**src/rtl/freqdiv_multi.sv**
```systemverilog
// rtl/freqdiv_multi.sv - NCH-channel programmable clock divider with glitch-free reloads
//
// Each channel divides clk_in by 2*active, producing a 50% duty square wave
// on clk_out[i] and a one-cycle strobe on tick[i] whenever clk_out[i] toggles.
// Divide values are staged in a shadow register while running and applied only
// at terminal count, so a half-period is never cut short or stretched.
//
// Optional feature macro: PHASE_SYNC_EN (adds the sync input that restarts all
// running channels from phase zero in the same cycle).
//
// Ports:
//   clk_in   in   1       board clock, rising edge
//   rst      in   1       asynchronous active-high reset
//   en       in   NCH     per-channel run enable
//   div_val  in   NCH*CW  divide values, channel i at [i*CW +: CW]
//   load     in   NCH     per-channel capture strobe for div_val
//   sync     in   1       (PHASE_SYNC_EN only) restart all running channels
//   clk_out  out  NCH     divided clocks
//   tick     out  NCH     toggle strobes
//   pend     out  NCH     shadow captured but not yet applied
module freqdiv_multi #(
    parameter int NCH         = 2,
    parameter int CW          = 16,
    parameter int DEFAULT_DIV = 100
) (
    input  logic              clk_in,
    input  logic              rst,
    input  logic [NCH-1:0]    en,
    input  logic [NCH*CW-1:0] div_val,
    input  logic [NCH-1:0]    load,
`ifdef PHASE_SYNC_EN
    input  logic              sync,
`endif
    output logic [NCH-1:0]    clk_out,
    output logic [NCH-1:0]    tick,
    output logic [NCH-1:0]    pend
);

    localparam logic [CW-1:0] DEF_DIV = CW'(DEFAULT_DIV);
    localparam logic [CW-1:0] ONE     = CW'(1);

    typedef enum logic {
        OFF = 1'b0,
        RUN = 1'b1
    } mode_t;

    logic [CW-1:0] cnt_q    [NCH];
    logic [CW-1:0] active_q [NCH];
    logic [CW-1:0] shadow_q [NCH];

    logic [CW-1:0] cnt_d    [NCH];
    logic [CW-1:0] active_d [NCH];
    logic [CW-1:0] shadow_d [NCH];
    logic [NCH-1:0] clk_d;
    logic [NCH-1:0] tick_d;
    logic [NCH-1:0] pend_d;
    mode_t          mode [NCH];

    always_ff @(posedge clk_in or posedge rst) begin
        if (rst) begin
            for (int i = 0; i < NCH; i++) begin
                cnt_q[i]    <= '0;
                active_q[i] <= DEF_DIV;
                shadow_q[i] <= DEF_DIV;
            end
            clk_out <= '0;
            tick    <= '0;
            pend    <= '0;
        end else begin
            for (int i = 0; i < NCH; i++) begin
                cnt_q[i]    <= cnt_d[i];
                active_q[i] <= active_d[i];
                shadow_q[i] <= shadow_d[i];
            end
            clk_out <= clk_d;
            tick    <= tick_d;
            pend    <= pend_d;
        end
    end

    always_comb begin
        logic [CW-1:0] dv;
        dv     = '0;
        clk_d  = clk_out;
        tick_d = '0;
        pend_d = pend;
        for (int i = 0; i < NCH; i++) begin
            cnt_d[i]    = cnt_q[i];
            active_d[i] = active_q[i];
            shadow_d[i] = shadow_q[i];
            mode[i]     = en[i] ? RUN : OFF;
            dv          = div_val[i*CW +: CW];

            case (mode[i])
                OFF: begin
                    cnt_d[i]  = '0;
                    clk_d[i]  = 1'b0;
                    tick_d[i] = 1'b0;
                    pend_d[i] = 1'b0;
                    // Nothing to keep in phase while stopped, so a staged
                    // value is simply committed and new loads go straight in.
                    if (load[i]) begin
                        active_d[i] = dv;
                        shadow_d[i] = dv;
                    end else if (pend[i]) begin
                        active_d[i] = shadow_q[i];
                    end
                end
                default: begin
`ifdef PHASE_SYNC_EN
                    if (sync) begin
                        cnt_d[i]  = '0;
                        clk_d[i]  = 1'b0;
                        tick_d[i] = 1'b0;
                        pend_d[i] = 1'b0;
                        if (load[i]) begin
                            active_d[i] = dv;
                            shadow_d[i] = dv;
                        end else if (pend[i]) begin
                            active_d[i] = shadow_q[i];
                        end
                    end else
`endif
                    if (active_q[i] == '0) begin
                        // Frozen: output holds; a load takes effect at once
                        // since there is no running half-period to protect.
                        cnt_d[i]  = '0;
                        tick_d[i] = 1'b0;
                        pend_d[i] = 1'b0;
                        if (load[i]) begin
                            active_d[i] = dv;
                            shadow_d[i] = dv;
                        end
                    end else if (cnt_q[i] == active_q[i] - ONE) begin
                        cnt_d[i]  = '0;
                        clk_d[i]  = ~clk_out[i];
                        tick_d[i] = 1'b1;
                        pend_d[i] = 1'b0;
                        if (load[i]) begin
                            active_d[i] = dv;
                            shadow_d[i] = dv;
                        end else if (pend[i]) begin
                            active_d[i] = shadow_q[i];
                        end
                    end else begin
                        cnt_d[i]  = cnt_q[i] + ONE;
                        tick_d[i] = 1'b0;
                        if (load[i]) begin
                            shadow_d[i] = dv;
                            pend_d[i]   = 1'b1;
                        end
                    end
                end
            endcase
        end
    end

endmodule

```
**config.mk**
```make
export PLATFORM = asap7
export DESIGN_NAME = freqdiv_multi
export DESIGN_NICKNAME = d
export VERILOG_FILES = /design/src/rtl/freqdiv_multi.sv
export SDC_FILE = /design/constraint.sdc
export NUM_CORES = 1
export LEC_CHECK = 0
export ABC_AREA = 1
export BUFFER_PORTS_ARGS = -buffer_cell BUFx2_ASAP7_75t_R
export CORE_MARGIN = 0.5
export CORE_UTILIZATION = 62
export CORNER = TC
export CTS_CLUSTER_SIZE = 12
export DETAILED_ROUTE_END_ITERATION = 8
export PLACE_DENSITY = 0.9
export REMOVE_ABC_BUFFERS = 1
export SYNTH_ARGS = -nofsm -noshare
export SYNTH_HDL_FRONTEND = slang
export SYNTH_SLANG_ARGS = --single-unit
```
**constraint.sdc**
```tcl
# times in ps, capacitances in fF
create_clock -name clk_in -period 590 [get_ports clk_in]
set_input_delay 118 -clock clk_in [delete_from_list [all_inputs] [get_ports clk_in]]
set_output_delay 118 -clock clk_in [all_outputs]
set_load 5 [all_outputs]
```
**asap7_excerpts/config.mk**
```make
# Excerpt of asap7/config.mk
# The design's config.mk overrides what is set with ?=.
export DONT_USE_CELLS          = *x1p*_ASAP7* *xp*_ASAP7*
export DONT_USE_CELLS          += SDF* ICG*
export IO_PLACER_H             ?= M4
export IO_PLACER_V             ?= M5
export PLACE_DENSITY ?= 0.60
export MIN_ROUTING_LAYER       ?= M2
export MIN_CLK_ROUTING_LAYER   ?= M4
export MAX_ROUTING_LAYER       ?= M7
```
**asap7_excerpts/tech.lef**
```lef
# Excerpt of asap7/lef/asap7_tech_1x_201209.lef
LAYER M1
  TYPE ROUTING ;
  DIRECTION VERTICAL ;
  PITCH 0.036 ;
  WIDTH 0.018 ;
END M1
LAYER M2
  TYPE ROUTING ;
  DIRECTION HORIZONTAL ;
  WIDTH 0.018 ;
  PITCH 0.045 0.036 ;
END M2
LAYER M3
  TYPE ROUTING ;
  DIRECTION VERTICAL ;
  PITCH 0.036 ;
  WIDTH 0.018 ;
END M3
LAYER M4
  TYPE ROUTING ;
  DIRECTION HORIZONTAL ;
  PITCH 0.048 ;
  WIDTH 0.024 ;
END M4
LAYER M5
  TYPE ROUTING ;
  DIRECTION VERTICAL ;
  PITCH 0.048 ;
  WIDTH 0.024 ;
END M5
LAYER M6
  TYPE ROUTING ;
  DIRECTION HORIZONTAL ;
  PITCH 0.064 ;
  WIDTH 0.032 ;
END M6
LAYER M7
  TYPE ROUTING ;
  DIRECTION VERTICAL ;
  PITCH 0.064 ;
  WIDTH 0.032 ;
  TYPE ROUTING ;
  DIRECTION VERTICAL ;
END M7
# Excerpt of asap7/lef/asap7sc7p5t_28_R_1x_220121a.lef
SITE asap7sc7p5t
  CLASS CORE ;
  SIZE 0.054 BY 0.270 ;
END asap7sc7p5t
```
**asap7_excerpts/setRC.tcl**
```tcl
# Excerpt of asap7/setRC.tcl
# kohm/um and fF/um, for estimates until the routed wires are extracted.
set_layer_rc -layer M2 -resistance 4.62311E-02 -capacitance 1.84542E-01
set_layer_rc -layer M3 -resistance 3.63251E-02 -capacitance 1.53955E-01
set_layer_rc -layer M4 -resistance 2.03083E-02 -capacitance 1.89434E-01
set_layer_rc -layer M5 -resistance 1.93005E-02 -capacitance 1.71593E-01
set_layer_rc -layer M6 -resistance 1.18619E-02 -capacitance 1.76146E-01
set_layer_rc -layer M7 -resistance 1.25311E-02 -capacitance 1.47030E-01
set_wire_rc -signal -resistance 3.23151E-02 -capacitance 1.73323E-01
set_wire_rc -clock -resistance 5.13971E-02 -capacitance 1.44549E-01
```
**asap7_excerpts/cells.lib**
```liberty
/* Parts of the Liberty data used for synthesis and timing (excerpt, values as in the source). It
   holds, for a selection of cell families, the type with the most instances after synthesis of the
   first run. Some cells of the worst setup path after layout of the first run are included. Delay
   tables are given for some arcs of that path, cut to the rows and columns near its slews and
   loads. Where several tables fit an arc's edges, the slowest sets its delay; tables that set no
   delay on this path are left out. Further tables are examples, with their first few index points
   only. Units and nominal conditions, the same in each file, are given once. Other cells,
   attributes and tables are omitted. */
/* asap7/lib/NLDM/asap7sc7p5t_AO_RVT_TT_nldm_211120.lib.gz */
library (asap7sc7p5t_AO_RVT_TT_nldm_211120) {
  delay_model : table_lookup;
  capacitive_load_unit (1,ff);
  leakage_power_unit : "1pW";
  time_unit : "1ps";
  voltage_unit : "1V";
  nom_temperature : 25;
  nom_voltage : 0.7;
  operating_conditions (PVT_0P7V_25C) {
    process : 1;
    temperature : 25;
    voltage : 0.7;
  }
  lu_table_template (delay_template_7x7_x1) {
    variable_1 : input_net_transition;
    variable_2 : total_output_net_capacitance;
  }
  cell (AOI21x1_ASAP7_75t_R) {
    area : 0.11664;
    pin (Y) {
      direction : output;
      function : "(!A1 * !B) + (!A2 * !B)";
      max_capacitance : 23.04;
      timing () {
        related_pin : "B";
        timing_sense : negative_unate;
        timing_type : combinational;
        when : "(A1 * !A2)";
        cell_rise (delay_template_7x7_x1) {
          index_1 ("20, 40");
          index_2 ("11.52, 23.04");
          values ( \
            "57.2122, 101.641", \
            "63.7484, 108.211" \
          );
        }
      }
    }
    pin (A1) {
      direction : input;
      capacitance : 1.11252;
      rise_capacitance : 1.09883;
      fall_capacitance : 1.11252;
    }
    pin (A2) {
      direction : input;
      capacitance : 0.963289;
      rise_capacitance : 0.963289;
      fall_capacitance : 0.962465;
    }
    pin (B) {
      direction : input;
      capacitance : 1.13437;
      rise_capacitance : 1.13437;
      fall_capacitance : 1.1324;
    }
  }
}
/* asap7/lib/NLDM/asap7sc7p5t_INVBUF_RVT_TT_nldm_220122.lib.gz */
library (asap7sc7p5t_INVBUF_RVT_TT_nldm_211120) {
  lu_table_template (delay_template_7x7_x1) {
    variable_1 : input_net_transition;
    variable_2 : total_output_net_capacitance;
  }
  cell (BUFx6f_ASAP7_75t_R) {
    area : 0.1458;
    pin (Y) {
      direction : output;
      function : "A";
      max_capacitance : 184.32;
      timing () {
        related_pin : "A";
        timing_sense : positive_unate;
        timing_type : combinational;
        cell_rise (delay_template_7x7_x1) {
          index_1 ("40, 80, 160, 320");
          index_2 ("11.52, 23.04");
          values ( \
            "31.4782, 39.4574", \
            "38.4662, 46.4557", \
            "47.886, 55.9021", \
            "60.1395, 68.4044" \
          );
        }
      }
    }
    pin (A) {
      direction : input;
      capacitance : 1.20287;
      rise_capacitance : 1.20169;
      fall_capacitance : 1.20287;
    }
  }
  cell (INVx1_ASAP7_75t_R) {
    area : 0.04374;
    leakage_power () {
      value : 51.1588;
    }
    pin (Y) {
      direction : output;
      function : "!A";
      max_capacitance : 46.08;
      timing () {
        related_pin : "A";
        timing_sense : negative_unate;
        timing_type : combinational;
        cell_fall (delay_template_7x7_x1) {
          index_1 ("20, 40, 80");
          index_2 ("1.44, 2.88, 5.76");
          values ( \
            "13.3743, 18.4017, 27.697", \
            "17.8226, 24.5832, 35.049", \
            "23.7179, 33.1966, 47.1425" \
          );
        }
      }
    }
    pin (A) {
      direction : input;
      capacitance : 0.619928;
      rise_capacitance : 0.619928;
      fall_capacitance : 0.619647;
    }
  }
}
/* asap7/lib/NLDM/asap7sc7p5t_OA_RVT_TT_nldm_211120.lib.gz */
library (asap7sc7p5t_OA_RVT_TT_nldm_211120) {
  lu_table_template (delay_template_7x7_x1) {
    variable_1 : input_net_transition;
    variable_2 : total_output_net_capacitance;
  }
  cell (OAI21x1_ASAP7_75t_R) {
    area : 0.11664;
    leakage_power () {
      value : 140.085;
    }
    pin (Y) {
      direction : output;
      function : "(!A1 * !A2) + (!B)";
      max_capacitance : 46.08;
      timing () {
        related_pin : "A2";
        timing_sense : negative_unate;
        timing_type : combinational;
        cell_fall (delay_template_7x7_x1) {
          index_1 ("20, 40, 80, 160");
          index_2 ("1.44, 2.88");
          values ( \
            "13.4981, 17.8524", \
            "16.9359, 21.9755", \
            "21.7487, 28.0838", \
            "27.8013, 36.4449" \
          );
        }
      }
    }
    pin (A1) {
      direction : input;
      capacitance : 1.1124;
      rise_capacitance : 1.1124;
      fall_capacitance : 1.09705;
    }
    pin (A2) {
      direction : input;
      capacitance : 0.952497;
      rise_capacitance : 0.952497;
      fall_capacitance : 0.952422;
    }
    pin (B) {
      direction : input;
      capacitance : 1.25069;
      rise_capacitance : 1.24855;
      fall_capacitance : 1.25069;
    }
  }
}
/* asap7/lib/NLDM/asap7sc7p5t_SEQ_RVT_TT_nldm_220123.lib */
library (asap7sc7p5t_SEQ_RVT_TT_nldm_220123) {
  lu_table_template (delay_template_7x7) {
    variable_1 : input_net_transition;
    variable_2 : total_output_net_capacitance;
  }
  power_lut_template (passive_power_template_7x1) {
    variable_1 : input_transition_time;
  }
  cell (DFFASRHQNx1_ASAP7_75t_R) {
    area : 0.37908;
    leakage_power () {
      value : 288.555;
    }
    pin (QN) {
      direction : output;
      function : "IQN";
      max_capacitance : 46.08;
      timing () {
        related_pin : "CLK";
        timing_sense : non_unate;
        timing_type : rising_edge;
        cell_fall (delay_template_7x7) {
          index_1 ("20, 40, 80");
          index_2 ("5.76, 11.52");
          values ( \
            "85.7377, 107.359", \
            "91.4094, 113.046", \
            "99.6339, 121.274" \
          );
        }
      }
    }
    pin (CLK) {
      direction : input;
      capacitance : 0.462899;
      rise_capacitance : 0.462899;
      fall_capacitance : 0.461096;
      internal_power () {
        when : "(!D * !RESETN * !SETN * !QN)";
        rise_power (passive_power_template_7x1) {
          index_1 ("5, 10, 20");
          values ( \
            "0.267014, 0.264108, 0.259228" \
          );
        }
      }
    }
    pin (D) {
      direction : input;
      capacitance : 0.561679;
      rise_capacitance : 0.561679;
      fall_capacitance : 0.558755;
    }
    pin (RESETN) {
      direction : input;
      capacitance : 0.73979;
      rise_capacitance : 0.73979;
      fall_capacitance : 0.737324;
    }
    pin (SETN) {
      direction : input;
      capacitance : 1.07945;
      rise_capacitance : 1.07724;
      fall_capacitance : 1.07945;
    }
    ff (IQN,IQNN) {
      clear : "!SETN";
      clocked_on : "CLK";
      next_state : "!D";
      preset : "!RESETN";
    }
  }
}
/* asap7/lib/NLDM/asap7sc7p5t_SIMPLE_RVT_TT_nldm_211120.lib.gz */
library (asap7sc7p5t_SIMPLE_RVT_TT_nldm_211120) {
  lu_table_template (delay_template_7x7_x1) {
    variable_1 : input_net_transition;
    variable_2 : total_output_net_capacitance;
  }
  cell (NAND2x1_ASAP7_75t_R) {
    area : 0.08748;
    leakage_power () {
      value : 91.2355;
    }
    pin (Y) {
      direction : output;
      function : "(!A) + (!B)";
      max_capacitance : 46.08;
      timing () {
        related_pin : "B";
        timing_sense : negative_unate;
        timing_type : combinational;
        cell_rise (delay_template_7x7_x1) {
          index_1 ("20, 40, 80");
          index_2 ("0.72, 1.44, 2.88");
          values ( \
            "13.3084, 16.7799, 22.6515", \
            "17.7759, 22.5123, 29.8862", \
            "24.1527, 30.6965, 40.686" \
          );
        }
      }
    }
    pin (A) {
      direction : input;
      capacitance : 0.990183;
      rise_capacitance : 0.990183;
      fall_capacitance : 0.953971;
    }
    pin (B) {
      direction : input;
      capacitance : 0.990331;
      rise_capacitance : 0.988843;
      fall_capacitance : 0.990331;
    }
  }
  cell (NOR2x1_ASAP7_75t_R) {
    area : 0.08748;
    leakage_power () {
      value : 82.0628;
    }
    pin (Y) {
      direction : output;
      function : "(!A * !B)";
      max_capacitance : 46.08;
    }
    pin (A) {
      direction : input;
      capacitance : 1.00136;
      rise_capacitance : 0.963743;
      fall_capacitance : 1.00136;
    }
    pin (B) {
      direction : input;
      capacitance : 1.01718;
      rise_capacitance : 1.01718;
      fall_capacitance : 1.01471;
    }
  }
  cell (NOR2x2_ASAP7_75t_R) {
    area : 0.1458;
    pin (Y) {
      direction : output;
      function : "(!A * !B)";
      max_capacitance : 92.16;
      timing () {
        related_pin : "A";
        timing_sense : negative_unate;
        timing_type : combinational;
        cell_fall (delay_template_7x7_x1) {
          index_1 ("20, 40");
          index_2 ("2.88, 5.76, 11.52");
          values ( \
            "16.426, 21.2654, 30.7164", \
            "21.9103, 27.9938, 37.7915" \
          );
        }
      }
    }
    pin (A) {
      direction : input;
      capacitance : 1.93079;
      rise_capacitance : 1.86264;
      fall_capacitance : 1.93079;
    }
    pin (B) {
      direction : input;
      capacitance : 2.05083;
      rise_capacitance : 2.05083;
      fall_capacitance : 2.04352;
    }
  }
}
```
Cells and area after synthesis of the first run, for the excerpt's cell types:

Cells by type
* INVx1: number 131, area 5.730 µm²
* NAND2x1: number 119, area 10.410 µm²
* DFFASRHQNx1: number 102, area 38.666 µm²
* NOR2x1: number 91, area 7.961 µm²
* OAI21x1: number 71, area 8.281 µm²
* AOI21x1: number 26, area 3.033 µm²
* BUFx6f: number 6, area 0.875 µm²
* NOR2x2: number 4, area 0.583 µm²
* types not in the excerpt (28): number 300, area 37.573 µm²
* all cells: number 850, area 113.112 µm²

Cell delays on the worst setup path of the routed design of the first run:

Loads are pin plus wire capacitance. Wire resistance can move a delay away from a plain table lookup.

* kind: register -> register
* launch clock arrival: 67.8 ps

Arcs
* DFFASRHQNx1: timing arc CLK -> QN, edges rise -> fall, wire delay to the input 0.0 ps, input transition 31.8 ps, fanout 6, load 7.10 fF, cell delay 93.6 ps
* NAND2x2: timing arc A -> Y, edges fall -> rise, wire delay to the input 1.1 ps, input transition 67.8 ps, fanout 3, load 4.01 fF, cell delay 35.0 ps
* NOR2x2: timing arc A -> Y, edges rise -> fall, wire delay to the input 0.3 ps, input transition 37.6 ps, fanout 7, load 9.54 fF, cell delay 33.0 ps
* NAND2x2: timing arc B -> Y, edges fall -> rise, wire delay to the input 1.3 ps, input transition 43.5 ps, fanout 5, load 5.42 fF, cell delay 29.8 ps
* NOR2x2: timing arc A -> Y, edges rise -> fall, wire delay to the input 0.8 ps, input transition 35.5 ps, fanout 3, load 3.70 fF, cell delay 22.2 ps
* NAND2x1: timing arc B -> Y, edges fall -> rise, wire delay to the input 0.2 ps, input transition 23.4 ps, fanout 2, load 2.18 fF, cell delay 20.8 ps
* NOR2x1: timing arc B -> Y, edges rise -> fall, wire delay to the input 0.1 ps, input transition 36.3 ps, fanout 2, load 1.87 fF, cell delay 20.5 ps
* NOR2x1: timing arc B -> Y, edges fall -> rise, wire delay to the input 0.2 ps, input transition 22.6 ps, fanout 2, load 2.16 fF, cell delay 19.3 ps
* INVx1: timing arc A -> Y, edges rise -> fall, wire delay to the input 0.1 ps, input transition 25.8 ps, fanout 3, load 2.84 fF, cell delay 20.0 ps
* AOI21x1: timing arc B -> Y, edges fall -> rise, wire delay to the input 0.2 ps, input transition 24.8 ps, fanout 15, load 14.53 fF, cell delay 69.3 ps
* BUFx6f: timing arc A -> Y, edges rise -> rise, wire delay to the input 0.9 ps, input transition 136.7 ps, fanout 17, load 16.57 fF, cell delay 45.3 ps
* OAI21x1: timing arc A2 -> Y, edges rise -> fall, wire delay to the input 8.4 ps, input transition 42.7 ps, fanout 1, load 2.23 fF, cell delay 20.0 ps
* NAND2x2: timing arc A -> Y, edges fall -> rise, wire delay to the input 0.3 ps, input transition 33.1 ps, fanout 1, load 0.69 fF, cell delay 17.3 ps

* arrival time: 527.9 ps
* required time: 640.4 ps
* path slack: 112.5 ps

==> run summary, run 1 <==
H-tree depth: 3
Antenna diodes: 0
Worst slew pin tran: 243 ps
Vias per inst: 6.65
# rows: 49
Flop pwr share: 33.2%
Placer Congestion: 0.553
Mean post-synth cell area: 0.133 um^2
Gate Count Post-Synth: 850
CORE AREA: 178 um^2
Hold Path Class: in2reg
Slew margin rel.: 24.0%
RSZ-0062 raised after global routing: false
Clock Tree Buf Depth: 2
Slew Viols, Final: 0
CP required: 640 ps
Num Clock Sinks: 102
Crit path arrival time: 528 ps
Top-count cell post-synth: INVx1
CTS Buf Count: 9
Hold Vio Cnt, Final: 0
Synth area leader: DFFASRHQNx1
Detailed Routing Iterations Pass 1: 4
Count of final setup violators: 0
Post-synthesis cell area: 113 um^2
Sequential share of the synthesized area: 34.2%
Synth Flop Type: DFFASRHQNx1
Final Critical Period: 478 ps
Post-route cell area: 123 um^2
Post-cts sizing count: 0
Hpwl dp: 1.35 mm
Dominant cells by area after synthesis: DFFASRHQNx1 (34%), NAND2x1 (9.2%), OAI21x1 (7.3%)
Slowest CP cell: DFFASRHQNx1
Nets@finish: 1,014
Worst slack at placement: 124 ps
Via count: 7,174
Critical-path cell list: NAND2x2 -> NOR2x2 -> NAND2x2 -> NOR2x2 -> NAND2x1 -> NOR2x1 -> NOR2x1 -> INVx1 -> AOI21x1 -> BUFx6f -> OAI21x1 -> NAND2x2
Async SR Flop Fraction: 100%
NetSw: 0.250 mW
Clock network power share: 22.2%
Final wirelength: 1.74 mm
Antenna Nets Post-Route: 0
Grt ovf: 0
First-pass GRT wire length: 2.98 mm
Clock transition at path regs: 33 ps
Placed Area: 120 um^2
Die Height: 14.5 um
Share of cells above drive strength 1: 16.8%
Slowest stage delay, CP: 94 ps
Largest net degree at the start of global routing: 79
Fmax: 2090 MHz
CP Class: reg2reg
CP Launch Type: flop
Worst vdd ir: 1670 uV
Die W: 14.5 um
Combinational share of power: 44.6%
Postcts setup bufs: 0
Reg2reg path depth: 12
Synth warnings: 1
DR WL/cell: 1.61 um
Yosys reg bits: 102
Layout area overhead: 8.48%
Hold bufs inserted after CTS: 0
Ports: 44
Power Dens Cells: 4520 nW/um^2
Number of DRC markers in iteration 0: 120
Max-Cap Viols: 0
Die area: 210 um^2
Crit path top cell by count: NAND2x2
Status: completed
CTS root buf: BUFx4
Netlist cell types: 36
Setup TNS: 0 ps
Pint: 0.305 mW
Setup slack, reg-to-reg: 112 ps
Leakage power: 75.7 nW
Setup Skew: 5.63 ps
Switching share of power: 45.0%
Synth cell count leaders: INVx1 (131), NAND2x1 (119), DFFASRHQNx1 (102)
GRT Overall Usage: 10.7%
Yosys top cell area share: 34.2%
Initial Util: 63.6%
Layout Utilization: 69.0%
Hold depth: 2
Final critical-path share of the clock period: 80.9%
Worst skew pair latency: 69 ps
TritonCTS clock tree: built
Fillcell total: 851
Number of global-route vias before repair: 6,571
Setup ws final: 112 ps
Worst Setup End Kind: flop
Port bufs: 43
Drc violations: 0
Peak fanout along the critical path: 17
-- critical path, delay by kind of cell, from the launching register on --
family,cells,cell delay [ps]
AO/OA/AOI/OAI,2,89
buffers and inverters,2,65
flip-flops,1,94
AND/OR/NAND/NOR,8,198
-- routing by layer --
| layer | GRT usage [%] | share of wire, % | up-vias | wire length, um |
|---|---|---|---|---|
| M4 | 1.62 | 8.9 | 41 | 154 |
| M5 | 2.63 | 2.0 | 2 | 34 |
| M6 | 0 | 0 | 0 | 0 |
| M2 | 28.1 | 42 | 3947 | 727 |
| M1 | - | - | 2836 | - |
| M3 | 20.3 | 47 | 348 | 821 |
| M7 | 0 | 0 | - | 0 |
-- kinds of logic (layout without fill, tap and decap cells) --
family                 Yosys count  after routing  synth area share (%)
flip-flops                     102            102                  34.2
other                            1            102                0.0387
XOR/XNOR                        42             42                  5.98
AND/OR/NAND/NOR                362            362                  34.2
AO/OA/AOI/OAI                  173            173                  16.8
buffers and inverters          170            200                  8.70
-- worst paths after layout --
check / start / to
setup / recovery: active_q[0] / active_q[5]
hold / removal: div_val[7] / shadow_q[23]
setup reg to reg: active_q[0] / active_q[5]
hold reg to reg: shadow_q[26] / shadow_q[26]
max in group asynchronous: rst / cnt_q[3]
min in group asynchronous: rst / shadow_q[19]
-- power groups by stage --
stage / clock (mW) / sequential, mW / combinational, mW
floorplan: 0 / 0.187 / 0.220
global placement: 0 / 0.188 / 0.244
detailed placement: 0 / 0.189 / 0.247
CTS: 0.126 / 0.184 / 0.248
global route: 0.131 / 0.185 / 0.261
finish: 0.123 / 0.184 / 0.248
-- layout make-up --
type                       instances  area [um^2]  share of cell area, %
timing repair buffer              51         3.89                   3.17
sequential                       102         38.7                   31.5
clock inverter                     5         1.02                  0.832
clock buffer                      11         1.30                   1.06
tap                               98         2.86                   2.33
multi-input combinational        577         64.6                   52.6
tie                              102         4.46                   3.64
inverter                         133         5.95                   4.85
-- stage by stage --
| step | cells | power [mW] | hold WS (ps) |
|---|---|---|---|
| after floorplan | 914 | 0.406 | 67.6 |
| after global placement | 1063 | 0.432 | 69.1 |
| after detailed placement | 1063 | 0.436 | 69.9 |
| after CTS | 1079 | 0.557 | 61.6 |
| after global routing | 1079 | 0.577 | 58.5 |
| final | 1079 | 0.555 | 63.0 |
-- placed cells by master (no fill, tap or decap), types with 12 or more instances in the layout --
master       instances
AND2x2              15
AND3x1              37
AO21x1              48
AO22x1              16
AOI21x1             26
BUFx2               43
DFFASRHQNx1        102
INVx1              130
NAND2x1            119
NAND2x2             14
NAND3x1             44
NOR2x1              91
OAI21x1             71
TIEHIx1            102
XNOR2x2             12
XOR2x2              28
-- state kept, by name (all words and copies together) (netlist names) --
signal / flops
active_q: 32
clk_out: 2
cnt_q: 32
pend: 2
shadow_q: 32
tick: 2
(Power assumes the default switching activity.)
==> inputs of run 2 (changes only) <==
- ABC_AREA: 1 -> 0
- CORE_UTILIZATION: 62 -> 61
- PLACE_DENSITY: 0.9 -> 0.89
- clock period: 590 -> 490 ps (I/O delays scaled with it)
==> run 2 against run 1 <==
Global-route usage grew 0.39 points. Combinational power shrank 50%. Register-to-register slack got worse by 53 ps. First-iteration DRC count is 23% higher.
==> run summary, run 2 <==
Hpwl dp: 1.09 mm (was 1.35 mm)
Commonest non-fill, non-tap cells in the layout: DFFASRHQNx1 (102), TIEHIx1 (102), NAND2x1 (61) (was INVx1 (130), NAND2x1 (119), DFFASRHQNx1 (102), TIEHIx1 (102), NOR2x1 (91))
Hold Path Class: in2reg (unchanged)
Post-route cell area: 99.7 um^2 (was 123 um^2)
Critical-path cell list: AND5x2 -> AND5x1 -> XNOR2x2 -> OA211x2 -> OR5x1 -> BUFx3 -> NAND2x2 -> AOI22x1 (was NAND2x2 -> NOR2x2 -> NAND2x2 -> NOR2x2 -> NAND2x1 -> NOR2x1 -> NOR2x1 -> INVx1 -> AOI21x1 -> BUFx6f -> OAI21x1 -> NAND2x2)
Synth Flop Type: DFFASRHQNx1 (unchanged)
Top-count cell post-synth: DFFASRHQNx1 (was INVx1)
Grt ovf: 0 (unchanged)
DR WL/cell: 1.84 um (was 1.61 um)
Setup TNS: 0 ps (unchanged)
Detailed Routing Iterations Pass 1: 5 (was 4)
Synth cell count leaders: DFFASRHQNx1 (102), NAND2x1 (61), OA21x2 (55) (was INVx1 (131), NAND2x1 (119), DFFASRHQNx1 (102))
M2 WL: 558 um (was 727 um)
Placer Congestion: 0.564 (was 0.553)
Finished Layout Cells: 824 (was 1,079)
Largest net degree at the start of global routing: 67 (was 79)
Fmax: 2320 MHz (was 2090 MHz)
Nets@finish: 769 (was 1,014)
Ports: 44 (unchanged)
Number of DRC markers in iteration 0: 148 (was 120)
Worst skew pair latency: 69 ps (about the same)
Netlist cell types: 37 (was 36)
Pint: 0.327 mW (was 0.305 mW)
Count of final setup violators: 0 (unchanged)
TritonCTS clock tree: built (unchanged)
Sequential share of the synthesized area: 43.1% (was 34.2%)
Hold Vio Cnt, Final: 0 (unchanged)
Synth area leader: DFFASRHQNx1 (unchanged)
Setup crit start: active_q[17] (was active_q[0])
Status: completed (unchanged)
Switching share of power: 35.8% (was 45.0%)
Vias per inst: 7.46 (was 6.65)
Die Height: 13.1 um (was 14.5 um)
CP required: 551 ps (was 640 ps)
CTS root buf: BUFx4 (unchanged)
Drc violations: 0 (unchanged)
M4 WL post-DR: 145 um (was 154 um)
CP Launch Type: flop (unchanged)
Setup slack, reg-to-reg: 59 ps (was 112 ps)
Slew Viols, Final: 0 (unchanged)
Die W: 13.1 um (was 14.5 um)
Post-cts sizing count: 0 (unchanged)
Share of cells above drive strength 1: 29.6% (was 16.8%)
Initial Util: 62.7% (was 63.6%)
Crit path arrival time: 492 ps (was 528 ps)
Slowest CP cell: DFFASRHQNx1 (unchanged)
CORE AREA: 143 um^2 (was 178 um^2)
Clock network power share: 29.0% (was 22.2%)
Critical Path Sink: active_q[24] (was active_q[5])
Worst slew pin tran: 269 ps (was 243 ps)
Fillcell total: 655 (was 851)
Worst Setup End Kind: flop (unchanged)
Leakage power: 63.7 nW (was 75.7 nW)
Die area: 172 um^2 (was 210 um^2)
Number of global-route vias before repair: 5,509 (was 6,571)
Final critical-path share of the clock period: 87.9% (was 80.9%)
Postcts setup bufs: 0 (unchanged)
Dominant cells by area after synthesis: DFFASRHQNx1 (43%), OA21x2 (6.3%), NAND2x1 (6.0%) (was DFFASRHQNx1 (34%), NAND2x1 (9.2%), OAI21x1 (7.3%))
Port bufs: 43 (unchanged)
H-tree depth: 3 (unchanged)
Reg2reg path depth: 8 (was 12)
# rows: 44 (was 49)
Clock transition at path regs: 32 ps (was 33 ps)
CP Class: reg2reg (unchanged)
Yosys top cell area share: 43.1% (was 34.2%)
Num Clock Sinks: 102 (unchanged)
Layout area overhead: 11.3% (was 8.48%)
Max-Cap Viols: 0 (unchanged)
Clock Tree Buf Depth: 2 (unchanged)
First-pass GRT wire length: 2.55 mm (was 2.98 mm)
Antenna diodes: 0 (unchanged)
Final Critical Period: 431 ps (was 478 ps)
Hold bufs inserted after CTS: 0 (unchanged)
Worst vdd ir: 1790 uV (was 1670 uV)
M3 WL post-DR: 775 um (was 821 um)
Synth warnings: 1 (unchanged)
Setup Skew: 5.48 ps (was 5.63 ps)
Worst r2r dst: active_q[24] (was active_q[5])
Yosys reg bits: 102 (unchanged)
Placed Area: 97.4 um^2 (was 120 um^2)
Placed cell count: 808 (was 1,063)
Slowest stage delay, CP: 89 ps (was 94 ps)
Power Dens Cells: 5100 nW/um^2 (was 4520 nW/um^2)
RSZ-0062 raised after global routing: false (unchanged)
GRT Overall Usage: 11.1% (was 10.7%)
Layout Utilization: 69.7% (was 69.0%)
NetSw: 0.182 mW (was 0.250 mW)
FF-to-FF Start: active_q[17] (was active_q[0])
Combinational share of power: 24.5% (was 44.6%)
Hold WS: 47.0 ps (was 63.0 ps)
Gate Count Post-Synth: 603 (was 850)
Slew margin rel.: 16.0% (was 24.0%)
Peak fanout along the critical path: 16 (was 17)
Via count: 6,144 (was 7,174)
CTS Buf Count: 9 (unchanged)
Async SR Flop Fraction: 100% (unchanged)
Flop pwr share: 46.5% (was 33.2%)
Top Registers: active_q: 32 flops, cnt_q: 32 flops, shadow_q: 32 flops (unchanged)
Final wirelength: 1.52 mm (was 1.74 mm)
Mean post-synth cell area: 0.149 um^2 (was 0.133 um^2)
Antenna Nets Post-Route: 0 (unchanged)
Post-synthesis cell area: 89.7 um^2 (was 113 um^2)
run 2: worst min path at each step:
stage | from | to | slack (ps) | depth (start not counted)
finish | div_val[26] | shadow_q[10] | 47 | 2
global route | div_val[26] | shadow_q[10] | 42 | 2
detailed placement | active_q[30] | active_q[30] | 67 | 1
floorplan | active_q[30] | active_q[30] | 59 | 1
global placement | active_q[30] | active_q[30] | 63 | 1
CTS | div_val[26] | shadow_q[10] | 46 | 2
run 2: cell type report:
| class | count | area [um^2] | share of cell area, % |
|---|---|---|---|
| Inverter | 44 | 1.95 | 1.96 |
| Tie cell | 102 | 4.46 | 4.47 |
| Timing Repair Buffer | 52 | 3.98 | 3.99 |
| Tap cell | 88 | 2.57 | 2.57 |
| Multi-Input combinational cell | 420 | 45.8 | 45.9 |
| Clock buffer | 11 | 1.30 | 1.30 |
| Sequential cell | 102 | 38.7 | 38.8 |
| Clock inverter | 5 | 1.01 | 1.01 |
run 2: per-stage QoR:
step | total power, mW | setup WS [ps]
3_3_place_gp | 0.361 | 79.3
5_1_grt | 0.524 | 50.6
3_5_place_dp | 0.365 | 69.3
2_1_floorplan | 0.342 | -15.9
6_report | 0.509 | 59.0
4_1_cts | 0.508 | 63.9
run 2: logic make-up after synthesis:
logic type             count (synthesis)  synth area share, %
flip-flops                           102                 43.1
AO/OA/AOI/OAI                        152                 20.0
XOR/XNOR                              44                 7.87
other                                  1               0.0488
buffers and inverters                 80                 5.72
AND/OR/NAND/NOR                      224                 23.3
run 2: metal layers:
layer	up-vias	global-route usage, %	part of all wire [%]
M6	0	0	0.13
M4	46	1.66	9.6
M2	3408	27.5	37
M3	439	22.0	51
M5	2	3.11	2.2
M1	2249	-	-
M7	-	0	0
run 2: power by group through the flow:
stage / logic, mW / registers (mW) / clock network [mW]
floorplan: 0.105 / 0.237 / 0
global placement: 0.121 / 0.241 / 0
detailed placement: 0.123 / 0.242 / 0
CTS: 0.124 / 0.236 / 0.148
global route: 0.131 / 0.238 / 0.155
finish: 0.125 / 0.237 / 0.147
run 2: worst max-delay path, delay by kind of cell (launching register included):
| family | cells | cell delay [ps] |
|---|---|---|
| buffers and inverters | 1 | 29 |
| xor gates and xnor gates | 1 | 39 |
| and+or+nand+nor | 4 | 203 |
| AOI/OAI and AO/OA | 2 | 58 |
| DFF | 1 | 89 |
==> inputs of run 3 (changes only) <==
--- a/config.mk
+++ b/config.mk
@@ -9,9 +9,9 @@
 export BUFFER_PORTS_ARGS = -buffer_cell BUFx2_ASAP7_75t_R
 export CORE_MARGIN = 0.5
-export CORE_UTILIZATION = 61
+export CORE_UTILIZATION = 53
 export CORNER = TC
 export CTS_CLUSTER_SIZE = 12
 export DETAILED_ROUTE_END_ITERATION = 8
-export PLACE_DENSITY = 0.89
+export PLACE_DENSITY = 0.8
 export REMOVE_ABC_BUFFERS = 1
 export SYNTH_ARGS = -nofsm -noshare
==> constraint.sdc (replaced) <==
# times in ps, capacitances in fF
create_clock -name clk_in -period 490 [get_ports clk_in]
set_input_delay 24.5 -clock clk_in [delete_from_list [all_inputs] [get_ports clk_in]]
set_output_delay 24.5 -clock clk_in [all_outputs]
set_load 5 [all_outputs]
==> run 3 against run 2 <==
Critical path depth unchanged. Flip-flop and latch count unchanged. Clock-buffer cell count down 1. Combinational power up 6%. First-iteration DRC count up 6.8%. Routed wire length up 4.6%. Maximum frequency down 0.87%. Design area up 5.2%. Setup slack worse by 3.8 ps. Cell count up 9.2%. Critical endpoint is now active_q[17]. Largest power group unchanged.
==> run summary, run 3 (same netlist as run 2, synthesis figures left out) <==
Grt ovf: 0 (unchanged)
Clock network power share: 27.4% (was 29.0%)
Clock transition at path regs: 32 ps (about the same)
Ports: 44 (unchanged)
Reg2reg path depth: 8 (unchanged)
Final critical-path share of the clock period: 88.7% (was 87.9%)
Seq. cell area: 38.7 um^2 (unchanged)
Crit path arrival time: 495 ps (was 492 ps)
Worst Hold End: pend[1] (was shadow_q[10])
Placer Congestion: 0.553 (was 0.564)
Number of global-route vias before repair: 5,801 (was 5,509)
RSZ-0062 raised after global routing: false (unchanged)
NetSw: 0.184 mW (was 0.182 mW)
CTS Buf Count: 9 (unchanged)
Setup ws final: 55.3 ps (was 59.0 ps)
Hold Vio Cnt, Final: 0 (unchanged)
M2 WL: 627 um (was 558 um)
CP Class: reg2reg (unchanged)
CP required: 550 ps (was 551 ps)
Initial Util: 53.4% (was 62.7%)
Vias per inst: 7.05 (was 7.46)
Most common cell after layout, fill and taps aside: BUFx2
Worst slew pin tran: 281 ps (was 269 ps)
Area of the multi-input gates: 45.8 um^2 (unchanged)
Final wirelength: 1.59 mm (was 1.52 mm)
GRT Overall Usage: 10.2% (was 11.1%)
Worst vdd ir: 1800 uV (was 1790 uV)
Antenna diodes: 0 (unchanged)
Hold Path Class: in2reg (unchanged)
Slowest CP cell: DFFASRHQNx1 (unchanged)
Die W: 14.0 um (was 13.1 um)
Worst r2r dst: active_q[17] (was active_q[24])
Peak fanout along the critical path: 16 (unchanged)
Slew margin rel.: 12.2% (was 16.0%)
FF-to-FF Start: active_q[18] (was active_q[17])
Layout area overhead: 17.0% (was 11.3%)
CORE AREA: 168 um^2 (was 143 um^2)
CP Launch Type: flop (unchanged)
Status: completed (unchanged)
Die area: 196 um^2 (was 172 um^2)
Setup TNS: 0 ps (unchanged)
Power after layout: 0.509 mW (about the same)
Combinational share of power: 26.2% (was 24.5%)
Num Clock Sinks: 102 (unchanged)
Worst path bufs/invs: 1 (unchanged)
Worst slack at placement: 71.4 ps (was 69.3 ps)
Antenna Nets Post-Route: 0 (unchanged)
Via count: 6,347 (was 6,144)
Nets@finish: 837 (was 769)
Worst Setup End Kind: flop (unchanged)
Pint: 0.325 mW (was 0.327 mW)
Slew Viols, Final: 0 (unchanged)
Worst skew pair latency: 69 ps (about the same)
Number of DRC markers in iteration 0: 158 (was 148)
Slowest stage delay, CP: 86 ps (was 89 ps)
Final Critical Period: 435 ps (was 431 ps)
Commonest non-fill, non-tap cells in the layout: BUFx2 (112), DFFASRHQNx1 (102), TIEHIx1 (102) (was DFFASRHQNx1 (102), TIEHIx1 (102), NAND2x1 (61))
Setup slack, reg-to-reg: 55 ps (was 59 ps)
Crit-path leading delay family: simple AND/OR/NAND/NOR gates (unchanged)
CTS root buf: BUFx4 (unchanged)
Top Registers: active_q: 32 flops, cnt_q: 32 flops, shadow_q: 32 flops (unchanged)
Setup Skew: 5.76 ps (was 5.48 ps)
Hpwl dp: 1.10 mm (was 1.09 mm)
Drc violations: 0 (unchanged)
Clock Tree Buf Depth: 2 (unchanged)
TritonCTS clock tree: built (unchanged)
Fillcell total: 787 (was 655)
Count of final setup violators: 0 (unchanged)
Critical-path cell list: AND5x2 -> AND5x1 -> XNOR2x2 -> OA211x2 -> OR5x1 -> BUFx3 -> NAND2x2 -> AOI22x1 (unchanged)
Placed Area: 97.5 um^2 (was 97.4 um^2)
Port bufs: 43 (unchanged)
Leakage power: 67.9 nW (was 63.7 nW)
Power Dens Cells: 4850 nW/um^2 (was 5100 nW/um^2)
Share of cells above drive strength 1: 35.6% (was 29.6%)
Largest net degree at the start of global routing: 73 (was 67)
H-tree depth: 3 (unchanged)
Die Height: 14.0 um (was 13.1 um)
Fmax: 2300 MHz (was 2320 MHz)
# rows: 48 (was 44)
Max-Cap Viols: 0 (unchanged)
First-pass GRT wire length: 2.63 mm (was 2.55 mm)
Detailed Routing Iterations Pass 1: 4 (was 5)
Layout Utilization: 62.5% (was 69.7%)
DR WL/cell: 1.76 um (was 1.84 um)
Flop pwr share: 46.4% (was 46.5%)
Hold Crit Start: load[1] (was div_val[26])
M3 WL post-DR: 797 um (was 775 um)
M4 WL post-DR: 121 um (was 145 um)
Hold depth: 3 (was 2)
Post-route cell area: 105 um^2 (was 99.7 um^2)
Switching share of power: 36.1% (was 35.8%)
[run 3: cell count changes in the layout (fill, tap and decap cells not counted), sizes merged]
cell	before	now
CKINVDC	2	3
BUF	63	130
[run 3: cell type report]
type	instances	share of cell area, %
multi-input cells	420	43.7
clock inverters	6	1.20
tie cells	102	4.25
inverters	44	1.86
repair buffers	120	8.45
flip-flops and latches	102	36.9
well taps	96	2.67
clock buffers	10	1.04
[run 3: worst max path at each step]
stage | from | end | depth (start not counted)
5_1_grt | active_q[17] | active_q[18] | 8
3_3_place_gp | active_q[18] | active_q[22] | 8
2_1_floorplan | active_q[18] | active_q[16] | 7
3_5_place_dp | active_q[17] | active_q[20] | 8
4_1_cts | active_q[18] | active_q[20] | 8
6_report | active_q[18] | active_q[17] | 8
[run 3: through the flow]
stage	hold slack [ps]	cells
after floorplan	26.1	668
after global placement	53.0	815
after detailed placement	53.0	815
after CTS	1.55	900
after global routing	0.554	900
final	4.36	900
[run 3: power by group through the flow]
| stage | logic [mW] | registers [mW] | clock network (mW) |
|---|---|---|---|
| after floorplan | 0.105 | 0.237 | 0 |
| after global placement | 0.120 | 0.241 | 0 |
| after detailed placement | 0.123 | 0.242 | 0 |
| after CTS | 0.132 | 0.236 | 0.141 |
| after global routing | 0.140 | 0.238 | 0.148 |
| final | 0.133 | 0.236 | 0.139 |
[run 3: timing repair]
action / in CTS / in global routing
hold buffers: 69 / 0
resized for setup: 0 / 0
setup endpoints to repair: 0 / 0
setup buffers: 0 / 0
hold endpoints to repair: 68 / 0
[run 3: layer usage]
layer	GRT usage (%)	part of all wire, %	up-vias
M5	3.09	2.5	0
M2	26.2	40	3564
M1	-	-	2385
M6	0	0	0
M7	0	0	-
M4	1.41	7.6	40
M3	19.8	50	358
[run 3: worst register-to-register path: stages, from the launching register on]
cell,delay (ps)
DFFASRHQNx1,86
AND5x2,59
AND5x1,52
XNOR2x2,39
OA211x2,31
OR5x1,44
BUFx3,31
NAND2x2,52
AOI22x1,33
